## src/rtl/mips_isa_pkg.sv

```systemverilog
// MIPS32 instruction ids (decoder one-hot bit positions) and per-id encoding info
// used to turn a one-hot request back into a 32-bit instruction word.
package mips_isa_pkg;

    localparam int unsigned NUM_INS = 54;

    localparam logic [5:0] ID_ADD     = 6'd0;
    localparam logic [5:0] ID_ADDI    = 6'd1;
    localparam logic [5:0] ID_ADDU    = 6'd2;
    localparam logic [5:0] ID_ADDIU   = 6'd3;
    localparam logic [5:0] ID_SUB     = 6'd4;
    localparam logic [5:0] ID_SUBU    = 6'd5;
    localparam logic [5:0] ID_AND     = 6'd6;
    localparam logic [5:0] ID_ANDI    = 6'd7;
    localparam logic [5:0] ID_J       = 6'd8;
    localparam logic [5:0] ID_JAL     = 6'd9;
    localparam logic [5:0] ID_OR      = 6'd10;
    localparam logic [5:0] ID_ORI     = 6'd11;
    localparam logic [5:0] ID_XOR     = 6'd12;
    localparam logic [5:0] ID_XORI    = 6'd13;
    localparam logic [5:0] ID_NOR     = 6'd14;
    localparam logic [5:0] ID_LUI     = 6'd15;
    localparam logic [5:0] ID_SLL     = 6'd16;
    localparam logic [5:0] ID_SRL     = 6'd17;
    localparam logic [5:0] ID_SRA     = 6'd18;
    localparam logic [5:0] ID_SLLV    = 6'd19;
    localparam logic [5:0] ID_SRLV    = 6'd20;
    localparam logic [5:0] ID_SRAV    = 6'd21;
    localparam logic [5:0] ID_SLT     = 6'd22;
    localparam logic [5:0] ID_SLTI    = 6'd23;
    localparam logic [5:0] ID_SLTU    = 6'd24;
    localparam logic [5:0] ID_SLTIU   = 6'd25;
    localparam logic [5:0] ID_BEQ     = 6'd26;
    localparam logic [5:0] ID_BNE     = 6'd27;
    localparam logic [5:0] ID_BGEZ    = 6'd28;
    localparam logic [5:0] ID_JR      = 6'd29;
    localparam logic [5:0] ID_JALR    = 6'd30;
    localparam logic [5:0] ID_LW      = 6'd31;
    localparam logic [5:0] ID_SW      = 6'd32;
    localparam logic [5:0] ID_ERET    = 6'd33;
    localparam logic [5:0] ID_LB      = 6'd34;
    localparam logic [5:0] ID_LBU     = 6'd35;
    localparam logic [5:0] ID_LH      = 6'd36;
    localparam logic [5:0] ID_LHU     = 6'd37;
    localparam logic [5:0] ID_SB      = 6'd38;
    localparam logic [5:0] ID_SH      = 6'd39;
    localparam logic [5:0] ID_MFHI    = 6'd40;
    localparam logic [5:0] ID_MFLO    = 6'd41;
    localparam logic [5:0] ID_MTHI    = 6'd42;
    localparam logic [5:0] ID_MTLO    = 6'd43;
    localparam logic [5:0] ID_DIV     = 6'd44;
    localparam logic [5:0] ID_DIVU    = 6'd45;
    localparam logic [5:0] ID_MULTU   = 6'd46;
    localparam logic [5:0] ID_TEQ     = 6'd47;
    localparam logic [5:0] ID_SYSCALL = 6'd48;
    localparam logic [5:0] ID_BREAK   = 6'd49;
    localparam logic [5:0] ID_MFC0    = 6'd50;
    localparam logic [5:0] ID_MUL     = 6'd51;
    localparam logic [5:0] ID_MTC0    = 6'd52;
    localparam logic [5:0] ID_CLZ     = 6'd53;

    typedef enum logic [1:0] {FMT_R, FMT_I, FMT_J, FMT_FIX} fmt_e;

    // Field usage mask bits: {rs, rt, rd, shamt, rd copied into rt slot}
    localparam logic [4:0] M_NONE = 5'b00000;
    localparam logic [4:0] M_RS   = 5'b10000;
    localparam logic [4:0] M_RT   = 5'b01000;
    localparam logic [4:0] M_RD   = 5'b00100;
    localparam logic [4:0] M_SH   = 5'b00010;
    localparam logic [4:0] M_RDRT = 5'b00001;
    localparam logic [4:0] M_RRR  = M_RS | M_RT | M_RD;

    typedef struct packed {
        fmt_e        fmt;
        logic [31:0] base;
        logic        use_rs;
        logic        use_rt;
        logic        use_rd;
        logic        use_sh;
        logic        rd_to_rt;
    } enc_info_t;

    function automatic enc_info_t mk(input fmt_e fmt, input logic [31:0] base,
                                     input logic [4:0] mask);
        enc_info_t info;
        info.fmt  = fmt;
        info.base = base;
        {info.use_rs, info.use_rt, info.use_rd, info.use_sh, info.rd_to_rt} = mask;
        return info;
    endfunction

    function automatic logic [31:0] op(input logic [5:0] opcode);
        return {opcode, 26'b0};
    endfunction

    function automatic logic [31:0] fn(input logic [5:0] func);
        return {26'b0, func};
    endfunction

    function automatic enc_info_t ins_info(input logic [5:0] id);
        enc_info_t info;
        case (id)
            ID_ADD:     info = mk(FMT_R, fn(6'h20), M_RRR);
            ID_ADDU:    info = mk(FMT_R, fn(6'h21), M_RRR);
            ID_SUB:     info = mk(FMT_R, fn(6'h22), M_RRR);
            ID_SUBU:    info = mk(FMT_R, fn(6'h23), M_RRR);
            ID_AND:     info = mk(FMT_R, fn(6'h24), M_RRR);
            ID_OR:      info = mk(FMT_R, fn(6'h25), M_RRR);
            ID_XOR:     info = mk(FMT_R, fn(6'h26), M_RRR);
            ID_NOR:     info = mk(FMT_R, fn(6'h27), M_RRR);
            ID_SLT:     info = mk(FMT_R, fn(6'h2A), M_RRR);
            ID_SLTU:    info = mk(FMT_R, fn(6'h2B), M_RRR);
            ID_SLLV:    info = mk(FMT_R, fn(6'h04), M_RRR);
            ID_SRLV:    info = mk(FMT_R, fn(6'h06), M_RRR);
            ID_SRAV:    info = mk(FMT_R, fn(6'h07), M_RRR);
            ID_SLL:     info = mk(FMT_R, fn(6'h00), M_RT | M_RD | M_SH);
            ID_SRL:     info = mk(FMT_R, fn(6'h02), M_RT | M_RD | M_SH);
            ID_SRA:     info = mk(FMT_R, fn(6'h03), M_RT | M_RD | M_SH);
            ID_JR:      info = mk(FMT_R, fn(6'h08), M_RS);
            ID_JALR:    info = mk(FMT_R, fn(6'h09), M_RS | M_RD);
            ID_MFHI:    info = mk(FMT_R, fn(6'h10), M_RD);
            ID_MTHI:    info = mk(FMT_R, fn(6'h11), M_RS);
            ID_MFLO:    info = mk(FMT_R, fn(6'h12), M_RD);
            ID_MTLO:    info = mk(FMT_R, fn(6'h13), M_RS);
            ID_MULTU:   info = mk(FMT_R, fn(6'h19), M_RS | M_RT);
            ID_DIV:     info = mk(FMT_R, fn(6'h1A), M_RS | M_RT);
            ID_DIVU:    info = mk(FMT_R, fn(6'h1B), M_RS | M_RT);
            ID_TEQ:     info = mk(FMT_R, fn(6'h34), M_RS | M_RT);
            ID_SYSCALL: info = mk(FMT_R, fn(6'h0C), M_NONE);
            ID_BREAK:   info = mk(FMT_R, fn(6'h0D), M_NONE);
            ID_ADDI:    info = mk(FMT_I, op(6'h08), M_RS | M_RT);
            ID_ADDIU:   info = mk(FMT_I, op(6'h09), M_RS | M_RT);
            ID_SLTI:    info = mk(FMT_I, op(6'h0A), M_RS | M_RT);
            ID_SLTIU:   info = mk(FMT_I, op(6'h0B), M_RS | M_RT);
            ID_ANDI:    info = mk(FMT_I, op(6'h0C), M_RS | M_RT);
            ID_ORI:     info = mk(FMT_I, op(6'h0D), M_RS | M_RT);
            ID_XORI:    info = mk(FMT_I, op(6'h0E), M_RS | M_RT);
            ID_LUI:     info = mk(FMT_I, op(6'h0F), M_RT);
            ID_BEQ:     info = mk(FMT_I, op(6'h04), M_RS | M_RT);
            ID_BNE:     info = mk(FMT_I, op(6'h05), M_RS | M_RT);
            ID_BGEZ:    info = mk(FMT_I, 32'h0401_0000, M_RS);
            ID_LB:      info = mk(FMT_I, op(6'h20), M_RS | M_RT);
            ID_LH:      info = mk(FMT_I, op(6'h21), M_RS | M_RT);
            ID_LW:      info = mk(FMT_I, op(6'h23), M_RS | M_RT);
            ID_LBU:     info = mk(FMT_I, op(6'h24), M_RS | M_RT);
            ID_LHU:     info = mk(FMT_I, op(6'h25), M_RS | M_RT);
            ID_SB:      info = mk(FMT_I, op(6'h28), M_RS | M_RT);
            ID_SH:      info = mk(FMT_I, op(6'h29), M_RS | M_RT);
            ID_SW:      info = mk(FMT_I, op(6'h2B), M_RS | M_RT);
            ID_J:       info = mk(FMT_J, op(6'h02), M_NONE);
            ID_JAL:     info = mk(FMT_J, op(6'h03), M_NONE);
            ID_MFC0:    info = mk(FMT_FIX, 32'h4000_0000, M_RT | M_RD);
            ID_MTC0:    info = mk(FMT_FIX, 32'h4080_0000, M_RT | M_RD);
            ID_ERET:    info = mk(FMT_FIX, 32'h4200_0018, M_NONE);
            ID_CLZ:     info = mk(FMT_FIX, 32'h7000_0020, M_RS | M_RD | M_RDRT);
            ID_MUL:     info = mk(FMT_FIX, 32'h7000_0002, M_RRR);
            default:    info = mk(FMT_FIX, 32'h0, M_NONE);
        endcase
        return info;
    endfunction

endpackage

```

## src/rtl/sync_fifo.sv

```systemverilog
// Single-clock FIFO; full/empty come from the registered count, so a pop never
// frees a slot for a push in the same cycle.
module sync_fifo #(
    parameter int unsigned WIDTH = 32,
    parameter int unsigned DEPTH = 4
) (
    input  logic             clk,
    input  logic             rst_n,
    input  logic             i_push,
    input  logic [WIDTH-1:0] i_wdata,
    input  logic             i_pop,
    output logic [WIDTH-1:0] o_rdata,
    output logic             o_full,
    output logic             o_empty
);
    localparam int unsigned PW = (DEPTH > 1) ? $clog2(DEPTH) : 1;
    localparam int unsigned CW = $clog2(DEPTH + 1);

    logic [WIDTH-1:0] r_mem [DEPTH];
    logic [PW-1:0]    r_wptr;
    logic [PW-1:0]    r_rptr;
    logic [CW-1:0]    r_count;
    logic             w_push;
    logic             w_pop;

    assign o_full  = (r_count == CW'(DEPTH));
    assign o_empty = (r_count == '0);
    assign o_rdata = r_mem[r_rptr];
    assign w_push  = i_push && !o_full;
    assign w_pop   = i_pop && !o_empty;

    always_ff @(posedge clk) begin
        if (w_push) begin
            r_mem[r_wptr] <= i_wdata;
        end
    end

    always_ff @(posedge clk or negedge rst_n) begin
        if (!rst_n) begin
            r_wptr  <= '0;
            r_rptr  <= '0;
            r_count <= '0;
        end else begin
            if (w_push) begin
                r_wptr <= r_wptr + PW'(1);
            end
            if (w_pop) begin
                r_rptr <= r_rptr + PW'(1);
            end
            if (w_push && !w_pop) begin
                r_count <= r_count + CW'(1);
            end else if (w_pop && !w_push) begin
                r_count <= r_count - CW'(1);
            end
        end
    end

endmodule

```

## src/rtl/instr_encoder_loader.sv

```systemverilog
// Packs one-hot instruction requests into MIPS32 words, queues them, and streams
// them into IMEM at a self-incrementing (or reloadable) word address.
module instr_encoder_loader
    import mips_isa_pkg::*;
#(
    parameter int unsigned DEPTH     = 4,
    parameter int unsigned AW        = 10,
    parameter int unsigned BASE_ADDR = 0
) (
    input  logic          clk,
    input  logic          rst_n,
    input  logic          i_in_valid,
    output logic          o_in_ready,
    input  logic [53:0]   i_ins,
    input  logic [4:0]    i_rs,
    input  logic [4:0]    i_rt,
    input  logic [4:0]    i_rd,
    input  logic [4:0]    i_shamt,
    input  logic [15:0]   i_imm,
    input  logic [25:0]   i_target,
    input  logic          i_addr_load,
    input  logic [AW-1:0] i_addr_in,
    output logic          o_mem_we,
    input  logic          i_mem_ready,
    output logic [AW-1:0] o_mem_addr,
    output logic [31:0]   o_mem_wdata,
    output logic          o_err_illegal,
    output logic [7:0]    o_err_cnt,
    output logic          o_busy
);
    logic          w_onehot;
    logic [5:0]    w_id;
    enc_info_t     w_info;
    logic [31:0]   w_word;
    logic          w_accept;
    logic          w_push;
    logic          w_pop;
    logic          w_full;
    logic          w_empty;
    logic [AW-1:0] r_addr;
    logic          r_err_illegal;
    logic [7:0]    r_err_cnt;

    // x & (x-1) clears the lowest set bit; zero result with x != 0 means one-hot
    assign w_onehot = (i_ins != '0) && ((i_ins & (i_ins - 54'd1)) == '0);

    always_comb begin
        w_id = '0;
        for (int i = 0; i < int'(NUM_INS); i++) begin
            if (i_ins[i]) begin
                w_id = 6'(i);
            end
        end
    end

    assign w_info = ins_info(w_id);

    always_comb begin
        w_word = w_info.base;
        if (w_info.use_rs)   w_word = w_word | {6'b0, i_rs, 21'b0};
        if (w_info.use_rt)   w_word = w_word | {11'b0, i_rt, 16'b0};
        if (w_info.rd_to_rt) w_word = w_word | {11'b0, i_rd, 16'b0};
        if (w_info.use_rd)   w_word = w_word | {16'b0, i_rd, 11'b0};
        if (w_info.use_sh)   w_word = w_word | {21'b0, i_shamt, 6'b0};
        if (w_info.fmt == FMT_I) w_word = w_word | {16'b0, i_imm};
        if (w_info.fmt == FMT_J) w_word = w_word | {6'b0, i_target};
    end

    assign o_in_ready = !w_full;
    assign w_accept   = i_in_valid && o_in_ready;
    assign w_push     = w_accept && w_onehot;
    assign o_mem_we   = !w_empty;
    assign o_busy     = !w_empty;
    assign w_pop      = o_mem_we && i_mem_ready;

    sync_fifo #(
        .WIDTH (32),
        .DEPTH (DEPTH)
    ) u_fifo (
        .clk     (clk),
        .rst_n   (rst_n),
        .i_push  (w_push),
        .i_wdata (w_word),
        .i_pop   (w_pop),
        .o_rdata (o_mem_wdata),
        .o_full  (w_full),
        .o_empty (w_empty)
    );

    always_ff @(posedge clk or negedge rst_n) begin
        if (!rst_n) begin
            r_addr        <= AW'(BASE_ADDR);
            r_err_illegal <= 1'b0;
            r_err_cnt     <= '0;
        end else begin
            if (i_addr_load) begin
                r_addr <= i_addr_in;
            end else if (w_pop) begin
                r_addr <= r_addr + AW'(1);
            end
            r_err_illegal <= w_accept && !w_onehot;
            if (w_accept && !w_onehot && (r_err_cnt != 8'hFF)) begin
                r_err_cnt <= r_err_cnt + 8'd1;
            end
        end
    end

    assign o_mem_addr    = r_addr;
    assign o_err_illegal = r_err_illegal;
    assign o_err_cnt     = r_err_cnt;

endmodule

```

## config.mk

```make
export PLATFORM = asap7
export DESIGN_NAME = instr_encoder_loader
export DESIGN_NICKNAME = d
export VERILOG_FILES = /design/src/rtl/mips_isa_pkg.sv /design/src/rtl/sync_fifo.sv /design/src/rtl/instr_encoder_loader.sv
export SDC_FILE = /design/constraint.sdc
export NUM_CORES = 1
export LEC_CHECK = 0
export BUFFER_PORTS_ARGS = -buffer_cell BUFx2_ASAP7_75t_R
export CAP_MARGIN = 10
export CORE_MARGIN = 1
export CORE_UTILIZATION = 40
export CORNER = BC
export DETAILED_ROUTE_END_ITERATION = 8
export GPL_TIMING_DRIVEN = 0
export PLACE_DENSITY = 0.61
export REMOVE_ABC_BUFFERS = 1
export SLEW_MARGIN = 20
export SYNTH_ARGS = -nofsm -noshare
export SYNTH_HDL_FRONTEND = slang
export SYNTH_SLANG_ARGS = --single-unit
```

## constraint.sdc

```tcl
# times in ps, capacitances in fF
create_clock -name clk -period 510 [get_ports clk]
set_input_delay 127.5 -clock clk [delete_from_list [all_inputs] [get_ports clk]]
set_output_delay 127.5 -clock clk [all_outputs]
set_load 2 [all_outputs]
```

-- Yosys cells after proc, flatten, opt, wreduce, memory -nomap -nowiden
Memories as Yosys holds them, arrays and structs flattened.
Index checks and enable logic that the tools add are counted.
- register bits after elaboration: 26
- latch bits: 0
- memory bits (writable): 128
- memory bits (read-only): 1408
- input port bits: 131
- output and inout bits: 54
- word-level logic and storage cells: 113
- memories kept: 2
- $add $sub $neg: 7
- multiply operators: 0
- div/mod/pow operators: 0
- order comparisons: 0
- equality and inequality tests: 4
- shifts and indexed selects: 0
- multiplexer cells: 66
- bitwise operators: 8
- reductions and logical operators: 20
- memories (name ; words ; bits a word ; rd ports ; clocked after memory_dff ; write ports ; line ; RTL):
    (name not given) ; 64 ; 22 ; 1 ; 0 ; 0 ; mips_isa_pkg.sv:102 ; case (id)
    u_fifo.r_mem ; 4 ; 32 ; 1 ; 0 ; 1 ; sync_fifo.sv:19 ; logic [WIDTH-1:0] r_mem [DEPTH];
- operator list (cell ; count):
    6-bit two-way mux ; 51
    32-bit two-way mux ; 7
    32-bit by 16-bit bitwise OR with 32-bit output ; 2
    32-bit by 21-bit bitwise OR with 32-bit output ; 2
    32-bit by 26-bit bitwise OR with 32-bit output ; 2
    54-bit AND ; 1
    54-bit zero test ; 1
    54-bit nonzero test ; 1
    54-bit by 1-bit subtractor with 54-bit output, second input constant ; 1
    32-bit by 11-bit bitwise OR with 32-bit output ; 1
    10-bit two-way mux ; 2
    10-bit by 1-bit adder with 10-bit output, second input constant ; 1
    1-bit logical AND ; 10
    8-bit by 1-bit adder with 8-bit output, second input constant ; 1
    8-bit inequality test, second input constant ; 1
    3-bit two-way mux ; 2
    1-bit zero test ; 5
    2-bit by 1-bit adder with 2-bit output, second input constant ; 2
    2-bit nonzero test ; 2
    3-bit by 1-bit adder with 3-bit output, second input constant ; 1
    3-bit == test, second input constant ; 1
    3-bit zero test ; 1
    1-bit two-way mux ; 3
    3-bit by 1-bit subtractor with 3-bit output, second input constant ; 1
    other kinds (3) ; 3

-- Depth between registers and ports, before layout
Gate-level depths: netlist (run 1).
An unclocked memory read counts as a cell.
- word-level depth: 68
- depth in mapped cells: 18
- gate-level depth less buffers: 14

-- Hierarchy
A second synthesis (run 1) with hierarchy kept.
- cell total of the unflattened synthesis: 1259
- area total of the unflattened synthesis: 150.174 sq um
- by module, submodules not included (module ; times used ; cells an instance ; area each (sq um)):
    sync_fifo ; 1 ; 711 ; 92.350
    instr_encoder_loader ; 1 ; 548 ; 57.824

-- Worst setup path after synthesis (run 1)
Ideal clock, no wire load.
- path type: input port to flip-flop
- start: input i_ins[8]
- end: memory u_fifo.r_mem[0][10]
- data arrival time: 474.9 ps
- setup slack: 20.0 ps
- stages: 17
- path buffers: 4
- path through: BUFx3 OR4x1 OR4x1 BUFx3 OR2x2 MAJx2 AO21x1 OR4x1 OR4x1 OR5x1 NOR2x1 NAND2x2 OR3x1 BUFx3 BUFx3 NAND2x1 OA21x2
- cells in the longest elaborated chain, start to end: 60
- ends and longest elaborated chain (element ; line ; RTL):
    start, declared ; instr_encoder_loader.sv:14 ; input logic [53:0] i_ins,
    6-bit two-way mux (46 in series) ; instr_encoder_loader.sv:50 ; if (i_ins[i]) begin
    memory 64 x 22 bit ; -- ;
    32-bit two-way mux ; instr_encoder_loader.sv:60 ; if (w_info.use_rs) w_word = w_word | {6'b0, i_rs, 21'b0};
    32-bit by 21-bit bitwise OR with 32-bit output ; instr_encoder_loader.sv:61 ; if (w_info.use_rt) w_word = w_word | {11'b0, i_rt, 16'b0};
    32-bit two-way mux ; instr_encoder_loader.sv:61 ;
    32-bit by 21-bit bitwise OR with 32-bit output ; instr_encoder_loader.sv:62 ; if (w_info.rd_to_rt) w_word = w_word | {11'b0, i_rd, 16'b0};
    32-bit two-way mux ; instr_encoder_loader.sv:62 ;
    32-bit by 16-bit bitwise OR with 32-bit output ; instr_encoder_loader.sv:63 ; if (w_info.use_rd) w_word = w_word | {16'b0, i_rd, 11'b0};
    32-bit two-way mux ; instr_encoder_loader.sv:63 ;
    32-bit by 11-bit bitwise OR with 32-bit output ; instr_encoder_loader.sv:64 ; if (w_info.use_sh) w_word = w_word | {21'b0, i_shamt, 6'b0};
    32-bit two-way mux ; instr_encoder_loader.sv:64 ;
    32-bit by 16-bit bitwise OR with 32-bit output ; instr_encoder_loader.sv:65 ; if (w_info.fmt == FMT_I) w_word = w_word | {16'b0, i_imm};
    32-bit two-way mux ; instr_encoder_loader.sv:65 ;
    32-bit by 26-bit bitwise OR with 32-bit output ; instr_encoder_loader.sv:66 ; if (w_info.fmt == FMT_J) w_word = w_word | {6'b0, i_target};
    32-bit two-way mux ; instr_encoder_loader.sv:66 ;
    end, declared ; sync_fifo.sv:19 ;
Parallel ways exist; a longest one is shown, timed or not.

-- Worst setup path in the final report (run 1)
- start: input i_ins[8]
- end: memory u_fifo.r_mem[1][22]
The elaborated chain is that of the path after synthesis.

==> flow_summary.toml, run 1 <==
[logic_synthesis]
netlist_instances = 1289
seq_area_frac_synth_pct = 30.5
yosys.area.top_type = "DFFHQNx1"
synth_adder_area_share_pct = 0.340
synth.top_cells.by_count = "AO21x1, NAND2x1, INVx1"
synthTopCellsByArea = "DFFHQNx1, AO21x1, OA21x2"
avgSynthCellArea_um2 = 0.120
yosys.area_share.simple_pct = 23.8
synth_most_common_cell = "AO21x1"
synth_xor_area_share_pct = 1.97
ys_ff_latch = 154
synth_top_area_share_pct = 24.2
synth_ff_type = "DFFHQNx1"
synth_comb_area_leader = "compound AO/OA/AOI/OAI gates"
synth.distinct_cells = 47
synth_area_um2 = 154
yosysWarningCount = 1
synth_compound_area_share_pct = 35.1
async_flop_share_pct = 16.9

[critical_path]
slowest_delay_ps = 53
critPathSlowestCell = "NAND2x2"
path_buf_inv = 1
endpoint_kind = "flip-flop"
regToRegSetupSlack_ps = 177
reg2reg_from = "u_fifo.r_wptr[1]$_DFFE_PN0P_"
r2r_end = "u_fifo.r_mem[0][3]$_DFFE_PP_"
timing.critical_path.mode_cell = "OR4x1"
start_kind = "input pin"
crit_family = "simple AND/OR/NAND/NOR gates"
arrival_ps = 558
path_cells = "BUFx2 > OR4x1 > OR4x2 > OR3x2 > OR2x6 > AO21x1 > OR4x1 > OR4x1 > OR5x1 > NOR2x1 > AND3x4 > NAND2x2 > NAND2x1 > OA21x2"
worstPathRequired_ps = 563
worstRegToRegCells = 5
critical_path_class = "in -> reg"
cp_max_fo = 34

[hold_path]
hp-start = "o_err_cnt[7]$_DFFE_PN0P_"
min_to = "o_err_cnt[7]$_DFFE_PN0P_"
min-delay-path-class = "reg -> reg"
whs_path_depth = 1

[floorplanning]
core_area_um2 = 381
initial_core_util_pct = 40.5
pin_count = 185
dieArea_um2 = 469
die_w_um = 21.7
fp-row-count = 72
dieHeight_um = 21.7

[route]
avgRoutedWirePerCell_um = 2.43
wl_m4_um = 421
routed_wl_um = 3930
ant_nets = 0
via_per_inst = 7.80
wl_m3_um = 1790
num_vias = 12600
drc = 0
drtPass1Iterations = 4
drtIter0Drc = 298
wl_m2_um = 1610

[timing]
fin_crit_ps = 505
rsz0062_at_grt = "no"
period_share_pct = 99.0
maxSlewHeadroom_pct = 35.8
slew_viol_final = 0
setup_ws_ps = 5.32
final-hold-violation-count = 0
skew_ps = 6.68
setup_viol = 0
worst_pin_slew_ps = 205
fmaxAchievable_mhz = 1980

[placement]
hpwl_um = 2740
io_buffers = 184
place_inst = 1573
pre_cts_slack_ps = -127
place_congestion = 0.576
dpl_cell_area_um2 = 169

[outcome]
status = "finished clean"

[global_route]
grt_max_degree = 34
track_usage_pct = 9.96
grt_pass1_wl_um = 5900
grt_pass1_vias = 11300
grt-ovfl-total = 0

[pwr]
peakVddDrop_mv = 3.67
leakage_nw = 118
power_density_nw_per_um2 = 9860

[finish]
utilization_pct = 46.3
finalInstanceArea_um2 = 176
finalNetCount = 1590
final-seq-area_um2 = 47.2
synthToLayoutAreaGrowth_pct = 14.3
antenna_cells = 0
nFillCells = 2044
layout.cells.non_filler = 1616
multi_input_area_um2 = 95.3
layout-drive-gt1-share_pct = 38.2

[cts]
ctsHoldBuffers = 0
cts_buffers = 17
htree_levels = 4
clk_pin_slew_ps = 14
cts_tree = "done"
max-clock-path-buffers = 2
clock-sinks = 154
insertion_delay_ps = 67
cts_root_buffer = "BUFx4"

[run]
maxCapViolations = 0
routing by layer:
metal / vias up / share of wire, % / global-route usage (%)
M7: - / 0 / 0
M6: 0 / 0 / 0
M5: 0 / 2.9 / 2.47
M4: 99 / 11 / 3.38
M3: 773 / 45 / 18.5
M2: 6898 / 41 / 24.4
M1: 4832 / - / -
layout by cell type (no fill, tap or decap), types with 7 or more instances in the layout:
cell type,count
AND2x2,38
AND3x1,17
AND4x1,10
AO21x1,196
AO221x1,11
AO22x1,7
AO31x2,9
AO32x1,15
AOI211x1,10
AOI21x1,10
BUFx10,19
BUFx2,185
DFFASRHQNx1,26
DFFHQNx1,128
INVx1,135
NAND2x1,143
NOR2x1,63
OA211x2,46
OA21x2,131
OA22x2,9
OA31x2,21
OAI21x1,15
OR2x2,29
OR3x1,50
OR4x1,33
OR5x1,7
TIEHIx1,26
XNOR2x2,16
layout make-up:
cell class,count,share of cell area (%)
tap,144,2.38
timing repair buffer,202,9.55
tie,26,0.644
sequential,154,26.7
inverter,138,3.45
clock buffer,23,2.83
multi-input combinational,920,54.0
clock inverter,9,0.438
stage by stage:
stage                     TNS [ps]  hold WS, ps  power (W)
after global placement      -21974         39.5    0.00135
after CTS                    -6.55         40.8    0.00175
final                            0         40.3    0.00174
after detailed placement    -10071         40.6    0.00128
after global routing             0         43.0    0.00180
after floorplan              -8271         37.4    0.00111
worst reg2reg max path, stage delays in order, from the launching register on:
cell	delay (ps)
DFFASRHQNx1	75
INVx1	92
OR3x2	74
BUFx16f	34
OR3x1	34
OA22x2	19
power by group:
group	switching, W	internal (W)	total, W	leakage [nW]
combinational	0.000351	0.000387	0.000739	92.0
sequential	0.0000401	0.000481	0.000521	20.4
clock	0.000193	0.000289	0.000481	5.39
total	0.000584	0.00116	0.00174	118
cell families (layout without fill, tap and decap cells):
| family | count (synthesis) | in the layout |
|---|---|---|
| AOI/OAI and AO/OA | 488 | 488 |
| adders and majority gates | 4 | 4 |
| xor gates and xnor gates | 19 | 19 |
| buffers and inverters | 219 | 372 |
| other | 1 | 26 |
| and+or+nand+nor | 404 | 409 |
| DFF | 154 | 154 |
state kept, by name, indices dropped and copies added (netlist names):
signal / count
u_fifo.r_rptr: 2
o_err_illegal: 1
u_fifo.r_wptr: 2
o_err_cnt: 8
u_fifo.r_count: 3
o_mem_addr: 10
u_fifo.r_mem: 128
worst max-delay path by stage:
stage | from | end | slack (ps) | cells after the start
floorplan | i_ins[0] | u_fifo.r_mem[2][25]$_DFFE_PP_ | -100 | 14
global placement | i_ins[8] | u_fifo.r_mem[0][3]$_DFFE_PP_ | -199 | 14
detailed placement | i_ins[8] | u_fifo.r_mem[3][3]$_DFFE_PP_ | -127 | 14
CTS | i_ins[8] | u_fifo.r_mem[1][25]$_DFFE_PP_ | -4 | 15
global route | i_ins[8] | u_fifo.r_mem[2][12]$_DFFE_PP_ | 0.6 | 16
finish | i_ins[8] | u_fifo.r_mem[1][22]$_DFFE_PP_ | 5 | 14
repair_timing:
item / CTS / global route
pin swaps: 6 / 3
setup buffers: 1 / 5
endpoints found under the setup margin: 115 / 47
cloned: 1 / 4
gates resized for setup: 7 / 1
Power figures use the tool's default switching activity.
==> inputs of run 2 (changes only) <==
==> constraint.sdc (replaced) <==
# times in ps, capacitances in fF
create_clock -name clk -period 510 [get_ports clk]
set_input_delay 102 -clock clk [delete_from_list [all_inputs] [get_ports clk]]
set_output_delay 102 -clock clk [all_outputs]
set_load 2 [all_outputs]
==> flow_summary.toml, run 2 (synthesis results as in run 1) <==
[timing]
setup_viol = 0
rsz0062_at_grt = "yes"
holdWs_ps = 40.3
final-hold-violation-count = 0
worst_pin_slew_ps = 227
maxSlewHeadroom_pct = 29.0
period_share_pct = 99.4
fmaxAchievable_mhz = 1970
slew_viol_final = 0
skew_ps = 5.81
fin_crit_ps = 507

[pwr]
power_density_nw_per_um2 = 9900
leakage_nw = 116
peakVddDrop_mv = 3.80
total_power_w = 0.00174

[finish]
synthToLayoutAreaGrowth_pct = 13.6
mostFrequentLayoutCells = "AO21x1, BUFx2, NAND2x1"
antenna_cells = 0
finalNetCount = 1580
top_register = "u_fifo.r_mem"
finalInstanceArea_um2 = 175
layout-drive-gt1-share_pct = 37.8
largest_reg_flops = 128
final_common_cell = "AO21x1"

[route]
drtIter0Drc = 298
wl_m2_um = 1590
top_layer = "M5"
via_per_inst = 7.79
wl_m3_um = 1740
drc = 0
wl_m4_um = 413
routed_wl_um = 3870
avgRoutedWirePerCell_um = 2.41
ant_nets = 0
num_vias = 12500
drtPass1Iterations = 4

[critical_path]
worstPathRequired_ps = 568
r2r_end = "u_fifo.r_mem[3][12]$_DFFE_PP_"
cp_max_fo = 32
critPathSlowestCell = "NAND2x2"
start_kind = "input pin"
regToRegSetupSlack_ps = 189
worstRegToRegCells = 4
cp-endpoint = "u_fifo.r_mem[1][3]$_DFFE_PP_"
slowest_delay_ps = 45
reg2reg_from = "u_fifo.r_wptr[1]$_DFFE_PN0P_"
arrival_ps = 564
path_cells = "BUFx2 > OR4x1 > OR4x2 > OR3x2 > OR2x6 > AO21x1 > OR4x1 > OR4x1 > OR5x1 > NOR2x1 > AND3x4 > NAND2x2 > OR3x1 > OA21x2"
timing.critical_path.mode_cell = "OR4x1"
critical_path_class = "in -> reg"
setup.worst_path.start = "i_ins[8]"
endpoint_kind = "flip-flop"

[global_route]
grt-ovfl-total = 0
grt_pass1_vias = 11300
grt_max_degree = 35
track_usage_pct = 9.95
grt_pass1_wl_um = 5890

[cts]
clk_pin_slew_ps = 14
cts_tree = "done"
max-clock-path-buffers = 2
ctsHoldBuffers = 0
clock-sinks = 154
cts_buffers = 17
htree_levels = 4
cts_root_buffer = "BUFx4"
insertion_delay_ps = 66

[placement]
place_congestion = 0.576
dpl_cell_area_um2 = 169
hpwl_um = 2740
io_buffers = 184

[floorplanning]
core_area_um2 = 381
dieArea_um2 = 469
dieHeight_um = 21.7
pin_count = 185
initial_core_util_pct = 40.5
fp-row-count = 72
die_w_um = 21.7

[hold_path]
min-delay-path-class = "reg -> reg"

[outcome]
status = "finished clean"

[run]
maxCapViolations = 0
-- run 2: cell count changes in the layout (fill, tap and decap cells not counted) --
| cell | before | now |
|---|---|---|
| AO221x1 | 11 | 12 |
| OR4x1 | 33 | 32 |
| BUFx6f | 2 | 1 |
| BUFx3 | 5 | 0 |
| NAND2x1 | 143 | 142 |
| OR3x2 | 4 | 3 |
| AO221x2 | 1 | 0 |
| NAND2x2 | 5 | 4 |
-- run 2: cell type report --
type | instances | area, um^2
clock inverter | 9 | 0.773
inverter | 138 | 6.08
multi-input combinational | 916 | 94.8
clock buffer | 23 | 4.99
timing repair buffer | 196 | 16.3
fill | 2047 | 206
tie | 26 | 1.14
tap | 144 | 4.20
sequential | 154 | 47.2
-- run 2: power by group --
| part | internal [W] | switching [W] |
|---|---|---|
| sequential | 0.000480 | 0.0000486 |
| clock | 0.000288 | 0.000192 |
| combinational | 0.000387 | 0.000341 |
| total | 0.00116 | 0.000581 |
-- run 2: through the flow --
step,utilization (%),instances,TNS (ps),worst slack (ps)
4_1_cts,46.0,1606,0,4.99
2_1_floorplan,-,1233,-4629,-74.8
6_report,46.0,1606,0,3.16
3_3_place_gp,43.7,1561,-17852,-174
3_5_place_dp,44.5,1573,-6802,-101
5_1_grt,46.0,1606,-2.71,-2.71
-- run 2: worst min-delay path by stage --
stage | from | end | slack [ps] | depth (start not counted)
after floorplan | o_err_cnt[7]$_DFFE_PN0P_ | o_err_cnt[7]$_DFFE_PN0P_ | 37 | 1
after global placement | o_err_cnt[7]$_DFFE_PN0P_ | o_err_cnt[7]$_DFFE_PN0P_ | 40 | 1
after detailed placement | o_err_cnt[7]$_DFFE_PN0P_ | o_err_cnt[7]$_DFFE_PN0P_ | 41 | 1
after CTS | o_err_cnt[7]$_DFFE_PN0P_ | o_err_cnt[7]$_DFFE_PN0P_ | 41 | 1
after global routing | o_err_cnt[7]$_DFFE_PN0P_ | o_err_cnt[7]$_DFFE_PN0P_ | 43 | 1
final | o_err_cnt[7]$_DFFE_PN0P_ | o_err_cnt[7]$_DFFE_PN0P_ | 40 | 1
-- run 2: timing repair --
action | 4_1_cts | 5_1_grt
pin swaps | 1 | 1
setup endpoints to repair | 74 | 19
gates resized for setup | 3 | 3
setup buffers | 0 | 0
gates cloned | 1 | 0
-- run 2: metal layers --
metal | vias up | track usage (%)
M1 | 4805 | -
M2 | 6832 | 24.4
M3 | 761 | 18.5
M4 | 113 | 3.38
M5 | 0 | 2.47
M6 | 0 | 0
M7 | - | 0
-- run 2: worst max-delay path: cells and delay by family --
kind                   cells  cell delay, ps
AND/OR/NAND/NOR           11             368
buffers and inverters      1              19
AO/OA/AOI/OAI              2              32
==> inputs of run 3 (changes only) <==
--- a/config.mk
+++ b/config.mk
@@ -10,6 +10,7 @@
 export CORE_MARGIN = 1
 export CORE_UTILIZATION = 40
 export CORNER = BC
+export CTS_BUF_LIST = BUFx4_ASAP7_75t_R
 export DETAILED_ROUTE_END_ITERATION = 8
 export GPL_TIMING_DRIVEN = 0
 export PLACE_DENSITY = 0.61
==> flow_summary.toml, run 3 (synthesis results as in run 1) <==
[pwr]
swShare_pct = 37.0
power_density_nw_per_um2 = 8850
netSwitchingPower_w = 0.000566
clkPwrFrac_pct = 18.1
p_seq_share_pct = 34.4
power_frac_comb_pct = 47.6
peakVddDrop_mv = 2.86
leakage_nw = 113
power.internal_w = 0.000963

[outcome]
status = "finished clean"

[finish]
antenna_cells = 0
largest_reg_flops = 128
nFillCells = 2056
top_register = "u_fifo.r_mem"
final_common_cell = "AO21x1"
finalNetCount = 1582
layout.cells.non_filler = 1608
finalInstanceArea_um2 = 173
layout-drive-gt1-share_pct = 37.6
mostFrequentLayoutCells = "AO21x1, BUFx2, NAND2x1"
utilization_pct = 45.4
synthToLayoutAreaGrowth_pct = 11.9

[cts]
htree_levels = 4
cts_tree = "done"
clk_pin_slew_ps = 21
cts_root_buffer = "BUFx4"
clock-sinks = 154
ctsHoldBuffers = 0
insertion_delay_ps = 58
max-clock-path-buffers = 2
cts_buffers = 17

[floorplanning]
dieArea_um2 = 469
die_w_um = 21.7
pin_count = 185
core_area_um2 = 381
initial_core_util_pct = 40.5
fp-row-count = 72
dieHeight_um = 21.7

[critical_path]
worstSetupPathDepth = 16
setup.worst_path.start = "i_ins[19]"
critPathSlowestCell = "OR3x4"
cp-endpoint = "u_fifo.r_mem[2][11]$_DFFE_PP_"
worstPathRequired_ps = 557
r2r_end = "u_fifo.r_mem[0][3]$_DFFE_PP_"
path_buf_inv = 3
regToRegSetupSlack_ps = 186
critical_path_class = "in -> reg"
worstRegToRegCells = 5
path_cells = "BUFx2 > OR4x1 > OR4x2 > OR3x2 > OR2x6 > AO21x1 > OR4x1 > OR4x1 > OR5x1 > NOR2x1 > NAND2x2 > OR3x4 > BUFx12f > BUFx16f > NAND2x1 > OA31x2"
cp_max_fo = 28
timing.critical_path.mode_cell = "OR4x1"
start_kind = "input pin"
reg2reg_from = "u_fifo.r_wptr[1]$_DFFE_PN0P_"
arrival_ps = 551
endpoint_kind = "flip-flop"
crit_family = "simple AND/OR/NAND/NOR gates"
slowest_delay_ps = 50

[timing]
fin_crit_ps = 504
period_share_pct = 98.8
setup_ws_ps = 6.31
slew_viol_final = 0
skew_ps = 4.13
holdWs_ps = 40.4
setup_viol = 0
worst_pin_slew_ps = 227
final-hold-violation-count = 0
fmaxAchievable_mhz = 1990
maxSlewHeadroom_pct = 29.2
rsz0062_at_grt = "yes"

[placement]
place_inst = 1573
dpl_cell_area_um2 = 169
pre_cts_slack_ps = -101
hpwl_um = 2740
io_buffers = 184
place_congestion = 0.576

[global_route]
grt-ovfl-total = 0
grt_max_degree = 35
grt_pass1_vias = 11300
grt_pass1_wl_um = 5880
track_usage_pct = 9.95

[route]
via_per_inst = 7.75
ant_nets = 0
drtPass1Iterations = 4
wl_m3_um = 1750
num_vias = 12500
wl_m4_um = 405
drtIter0Drc = 287
drc = 0
avgRoutedWirePerCell_um = 2.40
routed_wl_um = 3870
wl_m2_um = 1590

[run]
maxCapViolations = 0

[hold_path]
min-delay-path-class = "reg -> reg"
hp-start = "o_err_cnt[7]$_DFFE_PN0P_"
[run 3: cell types whose count changed in the layout (fill, tap and decap cells not counted)]
| cell | change |
|---|---|
| NAND2x2 | +1 |
| BUFx5 | -2 |
| BUFx24 | -3 |
| INVx1 | +3 |
| INVx4 | +3 |
| BUFx4 | +17 |
| BUFx2 | -1 |
| BUFx10 | -16 |
| NAND2x1 | +1 |
| INVx2 | -1 |
[run 3: area by class of cell]
class	instances	area (um^2)	area share (%)
Clock buffer	18	1.84	1.06
Clock inverter	14	1.12	0.649
Inverter	138	6.07	3.51
Multi-Input combinational cell	918	95.0	55.0
Sequential cell	154	47.2	27.3
Tap cell	144	4.20	2.43
Tie cell	26	1.14	0.658
Timing Repair Buffer	196	16.3	9.41
[run 3: per-layer routing]
metal,global-route usage (%),vias to the layer above,share of wire [%]
M2,24.4,6828,41
M3,18.5,728,45
M7,0,-,0
M1,-,4811,-
M6,0,0,0
M4,3.28,99,10
M5,2.55,0,3.1
[run 3: power groups by stage]
stage / sequential, W / combinational, W / clock, W
3_3_place_gp: 0.000612 / 0.000742 / 0
3_5_place_dp: 0.000544 / 0.000738 / 0
2_1_floorplan: 0.000591 / 0.000517 / 0
5_1_grt: 0.000528 / 0.000765 / 0.000295
4_1_cts: 0.000526 / 0.000737 / 0.000280
6_report: 0.000526 / 0.000728 / 0.000277
[run 3: worst min path at each step]
stage                                to  slack [ps]  cells after the start
5_1_grt        o_err_cnt[7]$_DFFE_PN0P_          43                      1
2_1_floorplan  o_err_cnt[7]$_DFFE_PN0P_          37                      1
3_5_place_dp   o_err_cnt[7]$_DFFE_PN0P_          41                      1
4_1_cts        o_err_cnt[7]$_DFFE_PN0P_          41                      1
3_3_place_gp   o_err_cnt[7]$_DFFE_PN0P_          40                      1
6_report       o_err_cnt[7]$_DFFE_PN0P_          40                      1
[run 3: through the flow]
step           setup TNS [ps]  power (W)
2_1_floorplan           -4629    0.00111
3_3_place_gp           -17852    0.00135
3_5_place_dp            -6802    0.00128
4_1_cts                     0    0.00154
5_1_grt                -0.414    0.00159
6_report                    0    0.00153
[run 3: repair_timing]
action	in CTS	in global routing
setup buffers	0	0
gates resized for setup	3	3
pin swaps	1	2
setup endpoints to repair	78	30
cloned	1	2
